File: src/rtl/visualizador_pkg.sv
// Shared definitions for the counter display slice.
// Holds the conversion FSM state type, the active-low seven-segment
// patterns ({g,f,e,d,c,b,a}, 0 = segment lit) and the blank pattern.
package visualizador_pkg;

  typedef enum logic [1:0] {
    IDLE  = 2'd0,
    SHIFT = 2'd1,
    LATCH = 2'd2
  } conv_state_t;

  localparam logic [6:0] SEG_0     = 7'b1000000;
  localparam logic [6:0] SEG_1     = 7'b1111001;
  localparam logic [6:0] SEG_2     = 7'b0100100;
  localparam logic [6:0] SEG_3     = 7'b0110000;
  localparam logic [6:0] SEG_4     = 7'b0011001;
  localparam logic [6:0] SEG_5     = 7'b0010010;
  localparam logic [6:0] SEG_6     = 7'b0000010;
  localparam logic [6:0] SEG_7     = 7'b1111000;
  localparam logic [6:0] SEG_8     = 7'b0000000;
  localparam logic [6:0] SEG_9     = 7'b0010000;
  localparam logic [6:0] SEG_BLANK = 7'b1111111;

endpackage

File: src/rtl/decodificador_7seg.sv
// BCD nibble to active-low seven-segment decoder (purely combinational).
// Ports:
//   nibble : 4-bit BCD digit in
//   seg    : {g,f,e,d,c,b,a}, active-low; codes 10-15 decode to all-off
module decodificador_7seg
  import visualizador_pkg::*;
(
  input  logic [3:0] nibble,
  output logic [6:0] seg
);

  always_comb begin
    seg = SEG_BLANK;
    case (nibble)
      4'd0:    seg = SEG_0;
      4'd1:    seg = SEG_1;
      4'd2:    seg = SEG_2;
      4'd3:    seg = SEG_3;
      4'd4:    seg = SEG_4;
      4'd5:    seg = SEG_5;
      4'd6:    seg = SEG_6;
      4'd7:    seg = SEG_7;
      4'd8:    seg = SEG_8;
      4'd9:    seg = SEG_9;
      default: seg = SEG_BLANK;
    endcase
  end

endmodule

File: src/rtl/visualizador_contador.sv
// Multiplexed decimal display of a free-running down counter.
// A double-dabble FSM repeatedly converts 'value' to BCD (period N+2 cycles)
// and a refresh scanner cycles through the digits driving an/seg.
//
// state | meaning
// ------+---------------------------------------------------------------
// IDLE  | one cycle; next edge samples value, clears accumulator, cnt=N
// SHIFT | N cycles of add-3-then-shift on {accumulator, shift register}
// LATCH | one cycle; next edge publishes accumulator to bcd, pulses done
//
// Ports:
//   clk, rst   : clock, synchronous active-high reset
//   value      : binary value to display (N bits)
//   blank_lz   : 1 = blank leading zeros (units digit always shown)
//   seg        : registered active-low segments {g,f,e,d,c,b,a}
//   an         : registered active-low one-hot digit enable, bit 0 = units
//   bcd        : last completed conversion, nibble 0 = units
//   conv_done  : one-cycle pulse when bcd takes a new value
module visualizador_contador
  import visualizador_pkg::*;
#(
  parameter int N           = 8,
  parameter int DIGITS      = 3,
  parameter int REFRESH_DIV = 50000
) (
  input  logic                  clk,
  input  logic                  rst,
  input  logic [N-1:0]          value,
  input  logic                  blank_lz,
  output logic [6:0]            seg,
  output logic [DIGITS-1:0]     an,
  output logic [4*DIGITS-1:0]   bcd,
  output logic                  conv_done
);

  localparam int BW = 4 * DIGITS;
  localparam int CW = $clog2(N + 1);
  localparam int RW = (REFRESH_DIV > 1) ? $clog2(REFRESH_DIV) : 1;
  localparam int IW = (DIGITS > 1) ? $clog2(DIGITS) : 1;

  conv_state_t   state_q, state_d;
  logic [BW-1:0] acc_q, acc_d, acc_adj;
  logic [N-1:0]  sr_q, sr_d;
  logic [CW-1:0] cnt_q, cnt_d;
  logic [BW-1:0] bcd_d;
  logic          done_d;

  logic [RW-1:0] ref_q, ref_d;
  logic [IW-1:0] idx_q, idx_d;

  logic [3:0]        nib_sel;
  logic              blank_sel;
  logic              lz_run;
  logic [DIGITS-1:0] blank_vec;
  logic [6:0]        dec_seg;
  logic [6:0]        seg_d;
  logic [DIGITS-1:0] an_d;

  // Add-3 correction applied to every nibble before each shift.
  always_comb begin
    acc_adj = acc_q;
    for (int i = 0; i < DIGITS; i++) begin
      if (acc_q[4*i +: 4] >= 4'd5)
        acc_adj[4*i +: 4] = acc_q[4*i +: 4] + 4'd3;
    end
  end

  always_comb begin
    state_d = state_q;
    acc_d   = acc_q;
    sr_d    = sr_q;
    cnt_d   = cnt_q;
    bcd_d   = bcd;
    done_d  = 1'b0;
    case (state_q)
      IDLE: begin
        state_d = SHIFT;
        sr_d    = value;
        acc_d   = '0;
        cnt_d   = CW'(N);
      end
      SHIFT: begin
        acc_d = {acc_adj[BW-2:0], sr_q[N-1]};
        sr_d  = sr_q << 1;
        cnt_d = cnt_q - CW'(1);
        if (cnt_q == CW'(1))
          state_d = LATCH;
      end
      LATCH: begin
        state_d = IDLE;
        bcd_d   = acc_q;
        done_d  = 1'b1;
      end
      default: state_d = IDLE;
    endcase
  end

  always_ff @(posedge clk) begin
    if (rst) begin
      state_q   <= IDLE;
      acc_q     <= '0;
      sr_q      <= '0;
      cnt_q     <= '0;
      bcd       <= '0;
      conv_done <= 1'b0;
    end else begin
      state_q   <= state_d;
      acc_q     <= acc_d;
      sr_q      <= sr_d;
      cnt_q     <= cnt_d;
      bcd       <= bcd_d;
      conv_done <= done_d;
    end
  end

  always_comb begin
    ref_d = ref_q + RW'(1);
    idx_d = idx_q;
    if (ref_q == RW'(REFRESH_DIV - 1)) begin
      ref_d = '0;
      idx_d = (idx_q == IW'(DIGITS - 1)) ? '0 : idx_q + IW'(1);
    end
  end

  // A digit is a leading zero when it and everything above it are zero.
  always_comb begin
    lz_run    = 1'b1;
    blank_vec = '0;
    for (int i = DIGITS - 1; i >= 0; i--) begin
      lz_run       = lz_run & (bcd_d[4*i +: 4] == 4'd0);
      blank_vec[i] = lz_run & (i != 0);
    end
  end

  // Display works from next-cycle index and bcd so an, seg and bcd all
  // change on the same edge.
  always_comb begin
    nib_sel   = 4'd0;
    blank_sel = 1'b0;
    for (int i = 0; i < DIGITS; i++) begin
      if (idx_d == IW'(i)) begin
        nib_sel   = bcd_d[4*i +: 4];
        blank_sel = blank_vec[i];
      end
    end
  end

  decodificador_7seg u_dec (
    .nibble (nib_sel),
    .seg    (dec_seg)
  );

  always_comb begin
    seg_d = (blank_lz && blank_sel) ? SEG_BLANK : dec_seg;
    an_d  = ~(DIGITS'(1) << idx_d);
  end

  always_ff @(posedge clk) begin
    if (rst) begin
      ref_q <= '0;
      idx_q <= '0;
      an    <= ~DIGITS'(1);
      seg   <= SEG_0;
    end else begin
      ref_q <= ref_d;
      idx_q <= idx_d;
      an    <= an_d;
      seg   <= seg_d;
    end
  end

endmodule

File: config.mk
export PLATFORM = asap7
export DESIGN_NAME = visualizador_contador
export DESIGN_NICKNAME = d
export VERILOG_FILES = /design/src/rtl/visualizador_pkg.sv /design/src/rtl/decodificador_7seg.sv /design/src/rtl/visualizador_contador.sv
export SDC_FILE = /design/constraint.sdc
export NUM_CORES = 1
export LEC_CHECK = 0
export BUFFER_PORTS_ARGS = -buffer_cell BUFx4_ASAP7_75t_R
export CAP_MARGIN = 10
export CORE_MARGIN = 2
export CORE_UTILIZATION = 55
export CORNER = TC
export DETAILED_ROUTE_END_ITERATION = 8
export HOLD_SLACK_MARGIN = 15.0
export PLACE_DENSITY = 0.73
export SLEW_MARGIN = 20
export SYNTH_ARGS = -nofsm -noshare
export SYNTH_HDL_FRONTEND = slang
export SYNTH_HIERARCHICAL = 1
export SYNTH_MINIMUM_KEEP_SIZE = 0
export SYNTH_SLANG_ARGS = --single-unit
File: constraint.sdc
# times in ps, capacitances in fF
create_clock -name clk -period 530 [get_ports clk]
set_input_delay 26.5 -clock clk [delete_from_list [all_inputs] [get_ports clk]]
set_output_delay 26.5 -clock clk [all_outputs]
set_load 1 [all_outputs]
== After elaboration in Yosys (flattened, before gate mapping) ==
Memory sizes are Yosys's and may differ from the RTL's.
Cells that the tools add are included.

* Multiply operators: 0
* Divide/modulo/power cells: 0
* Reductions and logical operators: 8
* Magnitude comparators: 3
* Shift-type cells: 1
* Mux-type cells: 18
* Equal/unequal tests: 8
* Add/sub/neg operators: 6
* Bitwise operators: 2

{| class="wikitable"
|+ Operator list
! kind !! count
|-
| one-hot mux 12 bit (2 select lines) || 1
|-
| 2-to-1 mux 4 bit || 5
|-
| adder 16 x 1 -> 16 bit (second input constant) || 1
|-
| == test 16 bit (second input constant) || 1
|-
| one-hot mux 8 bit (2 select lines) || 1
|-
| >= comparator 4 x 3 -> 1 bit (second input constant) || 3
|-
| 2-to-1 mux 12 bit || 1
|-
| adder 4 x 2 -> 4 bit (second input constant) || 2
|-
| zero test 4 bit || 2
|-
| one-hot mux 4 bit (2 select lines) || 1
|-
| == test 2 bit (second input constant) || 3
|-
| 2-to-1 mux 2 bit || 3
|-
| 2-to-1 mux 6 bit || 1
|-
| == test 2 x 1 -> 1 bit (second input constant) || 2
|-
| == test 4 x 1 -> 1 bit (second input constant) || 1
|-
| zero test 2 bit || 2
|-
| one-hot mux 2 bit (2 select lines) || 1
|-
| OR reduction 2 bit || 2
|-
| subtractor 4 x 1 -> 4 bit (second input constant) || 1
|-
| adder 3 x 2 -> 3 bit (second input constant) || 1
|-
| 2-to-1 mux 1 bit || 3
|-
| 2-to-1 mux 3 bit || 1
|-
| inverter 3 bit || 1
|-
| << shifter 1 x 2 -> 3 bit (first input constant) || 1
|-
| other kinds (5) || 5
|}

* Memories: 1
* ROM bits: 112
* Bits in registers: 67
* Latch bits: 0
* Logic and storage cells: 58
* Bits of input ports: 11
* Memory bits (writable): 0

{| class="wikitable"
|+ Memory list
! memory !! depth !! width !! read ports !! clocked after memory_dff !! write ports !! RTL line !! RTL
|-
| (no name shown) || 16 || 7 || 1 || 0 || 0 || decodificador_7seg.sv:14 || <nowiki>case (nibble)</nowiki>
|}

== Longest topological paths before layout ==
Gate-level depths: netlist (run 1).
An unclocked memory read counts as a cell.

* Word-level depth: 9
* Depth in mapped cells: 14

== Modules after synthesis ==
The synthesis (run 1) kept the hierarchy.

{| class="wikitable"
|+ Modules (own cells, without submodules)
! module !! cells an instance !! times used !! area each (um2) !! seq. area each (um2)
|-
| visualizador_contador || 400 || 1 || 49.966 || 19.537
|-
| decodificador_7seg || 27 || 1 || 2.420 || 0.000
|}

== Worst setup path before layout (run 1) ==
No wires, ideal clock.

* Path kind: flip-flop to flip-flop
* Start point: register ref_q[0]
* End point: register seg[3]
* Library setup time: 18.9 ps
* Stages on the path, launching flop included: 13
* Data required time: 511.1 ps
* Arrival: 433.8 ps
* Path slack: 77.3 ps
* Path through: DFFHQNx1 -> OR4x1 -> OR4x1 -> NOR3x1 -> BUFx2 -> NOR2x1 -> OR3x1 -> AO31x2 -> INVx1 -> AND4x2 -> OR3x2 -> OA21x2 -> OA21x2

* Longest elaborated chain between the ends: 8
* Elaborated cells between the ends (all ways): 13
* Those cells by class: eq/ne: 3; mux: 7; reduce/logical: 2; memory: 1

{| class="wikitable"
|+ Ends and longest elaborated chain
! item !! RTL line !! RTL
|-
| start: declaration || visualizador_contador.sv:48 || <nowiki>logic [RW-1:0] ref_q, ref_d;</nowiki>
|-
| start signal: assignment || visualizador_contador.sv:165 || <nowiki>ref_q <= ref_d;</nowiki>
|-
| == test 16 bit (*) || visualizador_contador.sv:119 || <nowiki>if (ref_q == RW'(REFRESH_DIV - 1)) begin</nowiki>
|-
| 2-to-1 mux 2 bit (*) || visualizador_contador.sv:119 ||
|-
| zero test 2 bit || visualizador_contador.sv:141 || <nowiki>if (idx_d == IW'(i)) begin</nowiki>
|-
| 2-to-1 mux 4 bit (2 in a row) || visualizador_contador.sv:141 ||
|-
| 2-to-1 mux 4 bit (*) || visualizador_contador.sv:141 ||
|-
| net nib_sel[3] || visualizador_contador.sv:51 || <nowiki>logic [3:0] nib_sel;</nowiki>
|-
| memory (16 x 7 bit) (*) || n/a ||
|-
| net dec_seg[3] || visualizador_contador.sv:55 || <nowiki>logic [6:0] dec_seg;</nowiki>
|-
| 2-to-1 mux 6 bit (*) || visualizador_contador.sv:154 || <nowiki>seg_d = (blank_lz && blank_sel) ? SEG_BLANK : dec_seg;</nowiki>
|-
| end signal: assignment || visualizador_contador.sv:168 || <nowiki>seg <= seg_d;</nowiki>
|-
| end: declaration || visualizador_contador.sv:30 || <nowiki>output logic [6:0] seg,</nowiki>
|}

The timed path passes the listed nets; every way through them passes the cells marked *.
A chain may end at the register's enable or synchronous reset.

== Worst setup path in the final report (run 1) ==
* Start point: register ref_q[0]
* End point: register seg[0]

The elaborated chain is that of the path after synthesis.

==> results.txt, run 1 <==
* Nets: around 480
* Ratio of cells with drive above 1 in the final layout: between 20% and 30%
- After detailed routing, the number of remaining DRC violations is 0.
- In this run the static leakage power is slightly below 60 nW.
* Worst-Skew Late Latency: 67 ps
- Buffers added to address setup during post-CTS repair amount to 0.
- During I/O placement, the number of pins put on the boundary was 34.
- Summed over all layers, the global routing overflow is 0.
* Transition time at the pin with the least slew margin: 179 ps
* Post-synthesis area per instance: 0.123 um2
- For this run, global-route usage on M4 was measured as roughly 2%.
* Largest vdd supply drop: approximately 2.0 mV
- Number of buffers on the longest clock path: 2
- The repair_antennas step left the layout with diodes totalling 0.
- Setup repair after global routing missed its margin: no
* Synth warnings: 33
- Total wire length: 899 um
- Input and output buffers added on the ports amount to 33.
- After global routing, the most crowded layer is M2.
* Wire length of the first global-routing pass: between 1500 and 2000 um
- The die is between 10 and 15 um wide.
* Starting utilization of the core area: 57.4%
* Share of the synthesized netlist area taken by xor and xnor gates: roughly 1.2%
- DIE HEIGHT: about 14 um
* Status: completed
* Root cell of the clock tree: BUFx2_ASAP7_75t_R
- Worst clock skew: 7.03 ps
- The worst path in the final design needs a cycle of a little under 500 ps, including I/O delays and setup.
* Element type at the critical path start: flip-flop
* Dominant combinational cell family by area after synthesis: simple AND/OR/NAND/NOR gates
- Largest cells by area after synthesis: DFFHQNx1_ASAP7_75t_R, AND3x1_ASAP7_75t_R, NOR2x1_ASAP7_75t_R, OA21x2_ASAP7_75t_R, AO21x1_ASAP7_75t_R
- TritonCTS built the clock tree.
- Core area: slightly above 90 um2
- Drt initial violations: 74
- Simple-gate portion of the synthesized area: roughly 29%
- Clock-pin slew was measured on the worst setup and hold paths at 40 ps.
* Max-Cap Viols: 0
- Detail Placement HPWL: 641 um
- Fill cells in the final layout number between 500 and 600.
- Gate count after technology mapping: 427
- M3 GRT Util: 11.3%
* Maximum fanout along the worst path: 14
- The via count of the first global-routing pass is about 3,300.
* Post-route setup TNS: 0 ps
* Top library cells by usage in the layout, fill and taps aside: DFFHQNx1_ASAP7_75t_R, INVx1_ASAP7_75t_R, AND3x1_ASAP7_75t_R
* Register bit count reported by yosys: 67
* First-pass DRT Iterations: 3
- Share of the synthesized area in compound gates (AO/OA/AOI/OAI): about a quarter
- After detailed routing, the average wire length per cell comes to about 1.7 um.
- Crit path required time: 585 ps
* Share of the core filled with cells: between 60% and 70%
* Max-slew violation count: 0
- Relative to the synthesized area, the layout overhead comes to 13.7%.
* Footprint of the multi-input gates: about 28 um2
- Data on the critical path arrives at its endpoint at 546 ps.
- Type of the tightest min-delay check: in -> reg
- Entering global routing, the biggest net connects 33 pins.
- In this run the cell area of the synthesized design comes to 52.4 um2.
- Summing internal, switching and leakage power gives 297 uW.
- Share of the clock period used by the worst path after layout: between 90% and 100%
- Of the total synthesized cell area, the portion taken by full adders, half adders and majority gates is less than 1%.
- Dividing the detail-routed via count by the number of cells gives roughly 7.
- Clock tree synthesis inserted a total of 9 buffers.
- Share of the synthesized area in the top cell type: between 30% and 40%
* Number of H-tree branching levels: 3
* Sequential cell area fraction in the yosys report: 37.3%
* Power density of the placed cells: about 5000 nW/um2
- Die Footprint: roughly 190 um2
- Most common library cell in the layout ignoring fill and taps: DFFHQNx1_ASAP7_75t_R
* Area of all sequential standard cells: about 20 um2
- Worst setup path category: reg -> reg
- Post-route ant nets: 0
- The synthesized design spends more area on one cell type than any other, namely DFFHQNx1_ASAP7_75t_R.
- When the netlist entered floorplanning its net count stood at between 400 and 500.
* Final GP Congestion: 0.549
- Type of destination of the critical path: flip-flop
* Final-report setup violation count: 0
- GRT Resource Usage Total: 5.82%
- Tightest slew margin relative to the limit: 44.1%
* Routing usage on M2: a little over an eighth
* Number of endpoints with negative hold slack in the final report: 0
- For this block, the via count after detailed routing is between 3,000 and 4,000.
- Distinct cells, synth: 33
* Achievable Freq: 2040 MHz
- The floorplan has 35 rows.
- Final instance area: approximately 60 um2
- Instance area after placement: about 56 um2
- Clock tree synthesis found a total of between 60 and 70 sinks.
-- per-stage QoR --
step	setup WS, ps	std cells	hold WS [ps]
4_1_cts	43.5	543	24.3
3_3_place_gp	54.9	508	54.4
6_report	39.3	543	22.5
5_1_grt	25.9	543	25.0
2_1_floorplan	77.3	427	50.8
3_5_place_dp	46.2	508	56.0
-- logic make-up (layout without fill, tap and decap cells) --
family / after synthesis / in the layout
compound gates: 109 / 109
xor+xnor: 4 / 4
fa+ha+maj: 1 / 1
buf+inv: 79 / 125
flops: 67 / 67
simple gates: 167 / 167
-- report_power, final --
group | internal [mW] | total, mW | switching (mW) | leakage [nW]
sequential | 0.153 | 0.156 | 0.00342 | 14.8
clock | 0.0432 | 0.109 | 0.0657 | 2.14
combinational | 0.0162 | 0.0323 | 0.0160 | 41.2
total | 0.212 | 0.297 | 0.0851 | 58.1
-- repair_timing --
item,in CTS,in global routing
hold endpoints to repair,27,0
resized for setup,0,0
hold buffers,19,0
-- critical path, cell delays in order, from the launching register on --
cell and delay (ps):
DFFHQNx1_ASAP7_75t_R 79, OR4x1_ASAP7_75t_R 51, OR4x1_ASAP7_75t_R 47, OR3x1_ASAP7_75t_R 71, BUFx3_ASAP7_75t_R 45, NOR2x1_ASAP7_75t_R 13, OA21x2_ASAP7_75t_R 23, AO31x2_ASAP7_75t_R 33
INVx1_ASAP7_75t_R 23, AO21x1_ASAP7_75t_R 27, AOI22x1_ASAP7_75t_R 17, OA21x2_ASAP7_75t_R 26, OA21x2_ASAP7_75t_R 22
-- area by class of cell --
class | instances | area share, %
timing repair buffer | 58 | 8.96
tap | 70 | 3.43
inverter | 51 | 3.74
clock buffer | 10 | 1.84
multi-input combinational | 281 | 47.8
sequential | 67 | 32.8
clock inverter | 6 | 1.42
-- metal layers --
layer,wire length (um),part of all wire [%]
M2,380,42
M3,441,49
M4,55,6.1
M5,22,2.4
M6,0,0
M7,0,0
-- state kept, by name, summed over array words and instances, names as in the netlist --
name / count
sr_q: 8
cnt_q: 4
state_q: 2
ref_q: 16
bcd: 12
conv_done: 1
acc_q: 12
idx_q: 2
an: 3
seg: 7
-- path summary, 6_finish.rpt --
check / start / to / slack, ps / cells past startpoint
max: ref_q[0] / seg[0] / 39 / 12
min: rst / bcd[11] / 22 / 3
max reg2reg: ref_q[0] / seg[0] / 39 / 12
min reg2reg: sr_q[7] / acc_q[0] / 54 / 1
-- synth_stat cells, drive strengths merged --
| library cell | instances |
|---|---|
| DFFHQN | 67 |
| INV | 51 |
| AND3 | 41 |
| NOR2 | 38 |
| AO21 | 30 |
| BUF | 28 |
| NAND2 | 28 |
| OA21 | 28 |
| OR3 | 26 |
| OR2 | 10 |
| OAI21 | 9 |
| AND2 | 8 |
| AND4 | 7 |
| AOI211 | 7 |
| AOI21 | 7 |
| OA211 | 7 |
| AOI22 | 6 |
| OAI22 | 6 |
| AO31 | 4 |
| OR4 | 4 |
| AO32 | 3 |
| AND5 | 2 |
| AO221 | 2 |
| OR5 | 2 |
| XNOR2 | 2 |
| XOR2 | 2 |
| MAJ | 1 |
| NOR3 | 1 |
Power figures use the tool's default switching activity.
==> run 2: changes to the inputs <==
--- a/config.mk
+++ b/config.mk
@@ -7,7 +7,6 @@
 export LEC_CHECK = 0
 export BUFFER_PORTS_ARGS = -buffer_cell BUFx4_ASAP7_75t_R
 export CAP_MARGIN = 10
-export CORE_MARGIN = 2
 export CORE_UTILIZATION = 55
 export CORNER = TC
 export DETAILED_ROUTE_END_ITERATION = 8
==> run 2 against run 1 <==
Effect of this change:
- worst setup slack gained 6.3 ps
- critical path type unchanged
- cell count down 0.18%
- die area down 27%
- worst hold slack improved by 4.5 ps
- fmax is 1.3% higher
- via count decreased by 0.27%
- total power up 0.17%
- critical endpoint unchanged
- clock skew up 1.0 ps
- design area down 0.15%
- wire length down 3.6%
==> results.txt, run 2 (synthesis results as in run 1) <==
- For the worst flop-to-flop path, the logic depth is 12.
* Final-report setup violation count: 0
- The core region is around 92 um2.
- Type of the tightest min-delay check: in -> reg
- Origin of the worst min-delay path: rst
- In the final layout, the share of cells above drive strength 1 is 29.2%.
* Critical path origin: ref_q[0]
- Final GP Congestion: 0.530
- Share of the clock period used by the worst path after layout: between 90% and 100%
* Largest vdd supply drop: about 1.5 mV
- DR DRC count: 0
- Detail Placement HPWL: 612 um
- The repair_antennas step left the layout with diodes totalling 0.
- The detailed router placed 3,695 vias in this run.
- Total wire length: 867 um
* Post-route setup TNS: 0 ps
- The clock drives 67 sinks.
- Status: completed
- Chain of cells forming the critical path: OR4x1 > OR4x1 > OR3x1 > BUFx3 > NOR2x1 > OA21x2 > AO31x2 > INVx1 > AO21x1 > AOI22x1 > OA21x2 > OA21x2
- TritonCTS clock tree: built
* Number of endpoints with negative hold slack in the final report: 0
- Top cell family by delay on the critical path: simple AND/OR/NAND/NOR gates
- Static timing analysis puts the maximum clock frequency at a little over 2000 MHz.
- The largest individual stage delay along the critical path comes from the cell DFFHQNx1_ASAP7_75t_R.
- After the last flow step, the layout net total stands at roughly 480.
* Synthesis-to-finish area growth: 13.6%
- Number of global-route vias before repair: around 3,500
* Count of input and output buffers: 33
- In this run the tightest slew margin relative to its limit is between 40 and 50%.
* Placement row count: 35
- Buffers inserted during clock tree synthesis total 9.
- After routing the design area is between 50 and 60 um2.
- M3 GRT Util: roughly 17%
- Post-route ant nets: 0
* Setup repair after global routing missed its margin: no
- After the first detailed-routing iteration, the DRC count stood at around 120.
- In the routed layout, each cell is associated on average with a via count of 6.82.
- The critical path is of the reg -> reg type.
* Starting utilization of the core area: a little under three fifths
- Leakage power summed over all cells: ~58 nW
- Max-Cap Viols: 0
- Die Footprint: 138 um2
- The worst path in the final design needs a cycle of around 480 ps, including I/O delays and setup.
- DP Worst Slack: 48.7 ps
- The root buffer cell chosen for the clock tree is BUFx2_ASAP7_75t_R.
- X dimension of the die: about 12 um
* Number of buffers on the longest clock path: 2
- Most common cell on crit path: OA21x2_ASAP7_75t_R
- On the final layout, the worst clock skew is around 8.1 ps.
- At the worst endpoint, the required time is 583 ps.
* Most common library cell in the layout ignoring fill and taps: DFFHQNx1_ASAP7_75t_R
- Hold-critical path depth: 3
* Critical path arrival: 537 ps
- Entering global routing, the biggest net connects 33 pins.
- The worst register-to-register path begins at ref_q[0].
* Instance area after placement: 56.2 um2
* Routing usage on M2: between 10% and 20%
* GRT Resource Usage Total: 8.09%
- DIE HEIGHT: 11.8 um
- The library cells used most frequently in the layout, excluding fill and tap cells, are DFFHQNx1_ASAP7_75t_R, INVx1_ASAP7_75t_R, AND3x1_ASAP7_75t_R.
- The number of buffers and inverters on the critical path is 2.
* Final WS setup: 45.6 ps
- STA classifies the critical path startpoint as a flip-flop.
* Max-slew violation count: 0
- Ranked by flip-flop count, first place goes to ref_q.
- The largest single stage delay on the critical path is 77 ps.
- Number of H-tree branching levels: 3
- The layer flagged by global routing as most heavily used is M2.
* Detailed-route wire length per cell: around 1.6 um
- Maximum fanout along the worst path: 14
- Total overflow reported by the global router: 0
- The first global-routing pass estimated about 1500 um of wire.
* Top-Level Pins: 34
- Power density of the placed cells: approximately 5000 nW/um2
- Worst-Skew Late Latency: 66 ps
- Clock-pin slew was measured on the worst setup and hold paths at around 42 ps.
- The pre-antenna-repair detailed-routing pass consisted of 4 iterations.
- At the pin with the least slew margin, the transition time is about 180 ps.
- The critical path runs through a total of 12 cells.
- M4 usage in global routing: around 1.9%
- Flip-flop count of the largest register after layout: 16
- Type of destination of the critical path: flip-flop
- Total of cells resized after clock tree synthesis: 0
- Largest registers: ref_q x16, acc_q x12, bcd x12
==> run 2: changes by cell type in the layout (fill, tap and decap cells not counted), sizes merged <==
cell / delta
INV: -1
==> run 2: stage by stage <==
stage	power [mW]	cells	utilization (%)	hold WS [ps]
global placement	0.193	508	61.2	54.4
CTS	0.299	542	64.8	26.3
finish	0.298	542	64.8	26.9
global route	0.306	542	64.8	24.4
detailed placement	0.193	508	61.2	54.8
floorplan	0.188	427	-	50.8
==> run 2: path summary, 6_finish.rpt <==
| kind | to | slack [ps] |
|---|---|---|
| hold reg to reg | acc_q[0] | 49 |
| setup reg to reg | seg[0] | 46 |
| setup / recovery | seg[0] | 46 |
| hold / removal | cnt_q[2] | 27 |
==> run 2: tightest hold or removal path, delay by kind of cell <==
family | cells | cell delay, ps
buf+inv | 2 | 59
simple gates | 1 | 22
==> run 2: cell type report <==
class | count | area, um2
tap | 70 | 2.04
fill | 492 | 32.4
timing repair buffer | 57 | 5.21
sequential | 67 | 19.5
inverter | 51 | 2.23
clock buffer | 11 | 1.30
multi-input combinational | 281 | 28.5
clock inverter | 5 | 0.685
==> run 2: what timing repair did <==
| action | CTS | global route |
|---|---|---|
| hold buffers | 18 | 0 |
| hold endpoints to repair | 12 | 0 |
| setup buffers | 0 | 0 |
| setup endpoints to repair | 0 | 0 |
==> run 2: metal layers <==
layer / wire length, um / vias up
M7: 0 / -
M6: 0 / 0
M5: 29 / 0
M4: 52 / 34
M3: 429 / 137
M2: 356 / 1987
M1: - / 1537
==> run 2: where the power goes <==
part / total, mW / switching (mW) / internal, mW
logic: 0.0321 / 0.0160 / 0.0161
registers: 0.156 / 0.00341 / 0.153
clock network: 0.109 / 0.0605 / 0.0490
total: 0.298 / 0.0798 / 0.218
==> run 3: changes to the inputs <==
--- a/config.mk
+++ b/config.mk
@@ -15,6 +15,4 @@
 export SLEW_MARGIN = 20
 export SYNTH_ARGS = -nofsm -noshare
 export SYNTH_HDL_FRONTEND = slang
-export SYNTH_HIERARCHICAL = 1
-export SYNTH_MINIMUM_KEEP_SIZE = 0
 export SYNTH_SLANG_ARGS = --single-unit
==> run 3 against run 2 <==
Effect of this change:
- non-clock buffer count down 7
- combinational power fell by 17%
- wire length decreased by 6.0%
- global-route usage is 0.12 points lower
- synthesized cell count shrank 8.9%
- largest cell class unchanged
==> results.txt, run 3 <==
- The register with the most flip-flops in the layout has 16 of them.
- In the post-synthesis netlist, the biggest area contributors are DFFHQNx1_ASAP7_75t_R, AND3x1_ASAP7_75t_R, NAND2x1_ASAP7_75t_R, AND2x2_ASAP7_75t_R, AOI21x1_ASAP7_75t_R.
- A synthesized cell averages approximately 0.13 um2.
- The via count of the first global-routing pass is roughly 3,100.
- Element type at the critical path start: flip-flop
- The detailed router placed around 3,400 vias in this run.
* Achievable Freq: roughly 2300 MHz
* Number of buffers on the longest clock path: 2
* Worst-Skew Late Latency: about 66 ps
- Min cycle time layout: around 440 ps
* Worst clock skew: ~6.5 ps
- Detailed-route wire length per cell: ~1.6 um
* Starting utilization of the core area: a little under three fifths
* Number of H-tree branching levels: 3
- Ratio of cells with drive above 1 in the final layout: between 30% and 40%
- Share of the clock period used by the worst path after layout: a little over four fifths
- Sequential cell area fraction in the yosys report: between 30% and 40%
* Cell type contributing the most total cell area after synthesis: DFFHQNx1_ASAP7_75t_R
- GRT Resource Usage Total: between 7 and 8%
- Final hold analysis gives a worst-case slack of between 15 and 20 ps.
- Summing all placed instances gives a cell area of roughly 53 um2.
- The worst-case IR drop observed on VDD is just under 4 mV.
- Post-CTS repair changed the size of 0 cells.
- Async set-or-reset flop fraction in the synthesized netlist: 0%
- In this run the horizontal extent of the chip is around 11 um.
- Type of the tightest min-delay check: in -> reg
- Drt via density: between 6 and 7
- Post-route setup TNS: 0 ps
- Entering global routing, the biggest net connects 26 pins.
- Setup repair after global routing missed its margin: no
- The HPWL after detailed placement is ~580 um.
* Power density of the placed cells: around 6100 nW/um2
- The detail route stage leaves a number of antenna-violating nets equal to 0.
- For this run, the slowest stage of the critical path takes around 74 ps.
- Measured along the y axis, the die boundary spans ~11 um.
* Synth warnings: 1
* Synthesis-to-finish area growth: 15.1%
- Antenna cells: 0
- Top library cells by usage in the layout, fill and taps aside: DFFHQNx1_ASAP7_75t_R, INVx1_ASAP7_75t_R, AND3x1_ASAP7_75t_R
* Placed cells: 467
- Nets: between 400 and 500
* Total overflow reported by the global router: 0
* Crit path required time: 581 ps
* Number of endpoints with negative hold slack in the final report: 0
- The critical path goes through OR4x1 > OR5x1 > OA21x2 > AO21x1 > OR4x1 > NAND2x2 > XOR2x2 > OR3x1 > AOI21x1.
- TritonCTS clock tree: built
- The first detailed-routing pass took 4 iterations.
* Distinct cells, synth: 31
- In this run, the number of DRC markers left after iteration 0 of detailed routing was 71.
- Share of the synthesized area in the top cell type: 39.6%
- Final standard cell count with taps included and fillers excluded: 497
* Die Footprint: 131 um2
* Type of destination of the critical path: flip-flop
- Net count after synthesis: 400
- Maximum fanout along the worst path: 8
- R2r worst-path depth: 9
- The congestion estimate from routability-driven global placement came to roughly 0.53.
* Max-Cap Viols: 0
* Largest registers: ref_q x16, acc_q x12, bcd x12
* Leakage power summed over all cells: roughly 57 nW
- Cells fill approximately two thirds of the core in the end.
- With fillers left out, the area of the finished cells amounts to about 57 um2.
- In this run, CTS created clock tree buffers numbering 9.
* DR DRC count: 0
- Total wire length: just over 800 um
* Clk slew on worst S/H paths: about 38 ps
* Core area: ~86 um2
- The worst setup path is of the reg -> reg kind.
* Gate count after technology mapping: ~390
- Max-slew violation count: 0
- The library cell used most frequently in the layout, excluding fill and tap cells, is DFFHQNx1_ASAP7_75t_R.
* Post-Synthesis Cell Area: a little under 50 um2
- The flow ran to the end, and the final reports show no timing, DRC or antenna violations.
* Most common cell on crit path: OR4x1_ASAP7_75t_R
- Count of clock tree sinks: 67
- Placement row count: 34
* Fillers: about 470
- Final WS setup: ~87 ps
- The first global-routing pass estimated ~1400 um of wire.
- DP Worst Slack: between 90 and 100 ps
- Max stage delay cell, worst path: DFFHQNx1_ASAP7_75t_R
- After synthesis the netlist holds a flip-flop and latch count of 67.
* Root cell of the clock tree: BUFx2_ASAP7_75t_R
- Most common cell in the synthesized netlist: DFFHQNx1_ASAP7_75t_R
- Transition time at the pin with the least slew margin: around 160 ps
- Ranked by instance count, the synthesized netlist is headed by DFFHQNx1_ASAP7_75t_R, INVx1_ASAP7_75t_R, AND3x1_ASAP7_75t_R.
* Critical path arrival: 493 ps
- Setup violations remaining at the end of the flow were counted as 0.
- The worst hold path was traced through 5 stages.
- Leading register cell type out of synthesis: DFFHQNx1_ASAP7_75t_R
* Count of input and output buffers: 33
* Tightest slew margin relative to the limit: about half
- Ranked by flip-flop count, first place goes to ref_q.
* Total power consumption of the routed design: roughly 350 uW
- Top-Level Pins: 34
-- run 3: cell count changes in the layout (fill, tap and decap cells not counted), sizes merged, moves of 4 or more --
cell   delta
INV       -7
OR4       +7
OR3       -8
AO31      -4
AOI21    +10
NOR2     -25
NAND2     +4
AOI22     -5
AND4      -6
AO21     -16
AND2     +15
BUF       -4
OA21     -10
-- run 3: area by class of cell --
class / count / area [um2] / area share (%)
sequential: 67 / 19.5 / 34.4
clock inverter: 2 / 0.233 / 0.411
tap: 68 / 1.98 / 3.50
multi-input combinational: 250 / 25.7 / 45.3
inverter: 46 / 2.03 / 3.57
timing repair buffer: 50 / 4.65 / 8.20
clock buffer: 14 / 2.61 / 4.60
-- run 3: final timing paths --
check / endpoint / slack [ps] / from
worst max-delay path: seg[0] / 87 / ref_q[0]
worst min-delay path: sr_q[1] / 20 / value[1]
worst max register to register: seg[0] / 87 / ref_q[0]
worst min register to register: acc_q[0] / 54 / sr_q[7]
-- run 3: power breakdown --
part / internal, mW / leakage, nW / switching (mW) / total, mW
Sequential: 0.153 / 14.8 / 0.00399 / 0.157
Combinational: 0.0140 / 37.8 / 0.0128 / 0.0268
Clock: 0.102 / 4.09 / 0.0611 / 0.163
-- run 3: critical path: cells and delay by family, from the launching register on --
kind	cells	cell delay [ps]
xor+xnor	1	30
compound gates	3	86
flops	1	74
simple gates	5	236
-- run 3: what timing repair did --
action | CTS | global route
setup buffers | 0 | 0
hold endpoints to repair | 17 | 3
setup endpoints to repair | 0 | 0
hold buffers | 11 | 3
-- run 3: cells by family (layout without fill, tap and decap cells) --
logic type             count (synthesis)  count (layout)  share of synthesized area, %
flip-flops                            67              67                          39.6
AO/OA/AOI/OAI                         87              87                          20.9
buffers and inverters                 72             112                          8.25
XOR/XNOR                               8               8                          2.60
AND/OR/NAND/NOR                      155             155                          28.6
-- run 3: per-layer routing --
metal / routed length [um] / vias to the layer above / part of all wire, % / global-route usage [%]
M6: 0 / 0 / 0 / 0
M3: 399 / 155 / 49 / 15.2
M4: 61 / 36 / 7.5 / 3.10
M2: 325 / 1783 / 40 / 18.1
M7: 0 / - / 0 / 0
M1: - / 1392 / - / -
M5: 28 / 0 / 3.4 / 2.58
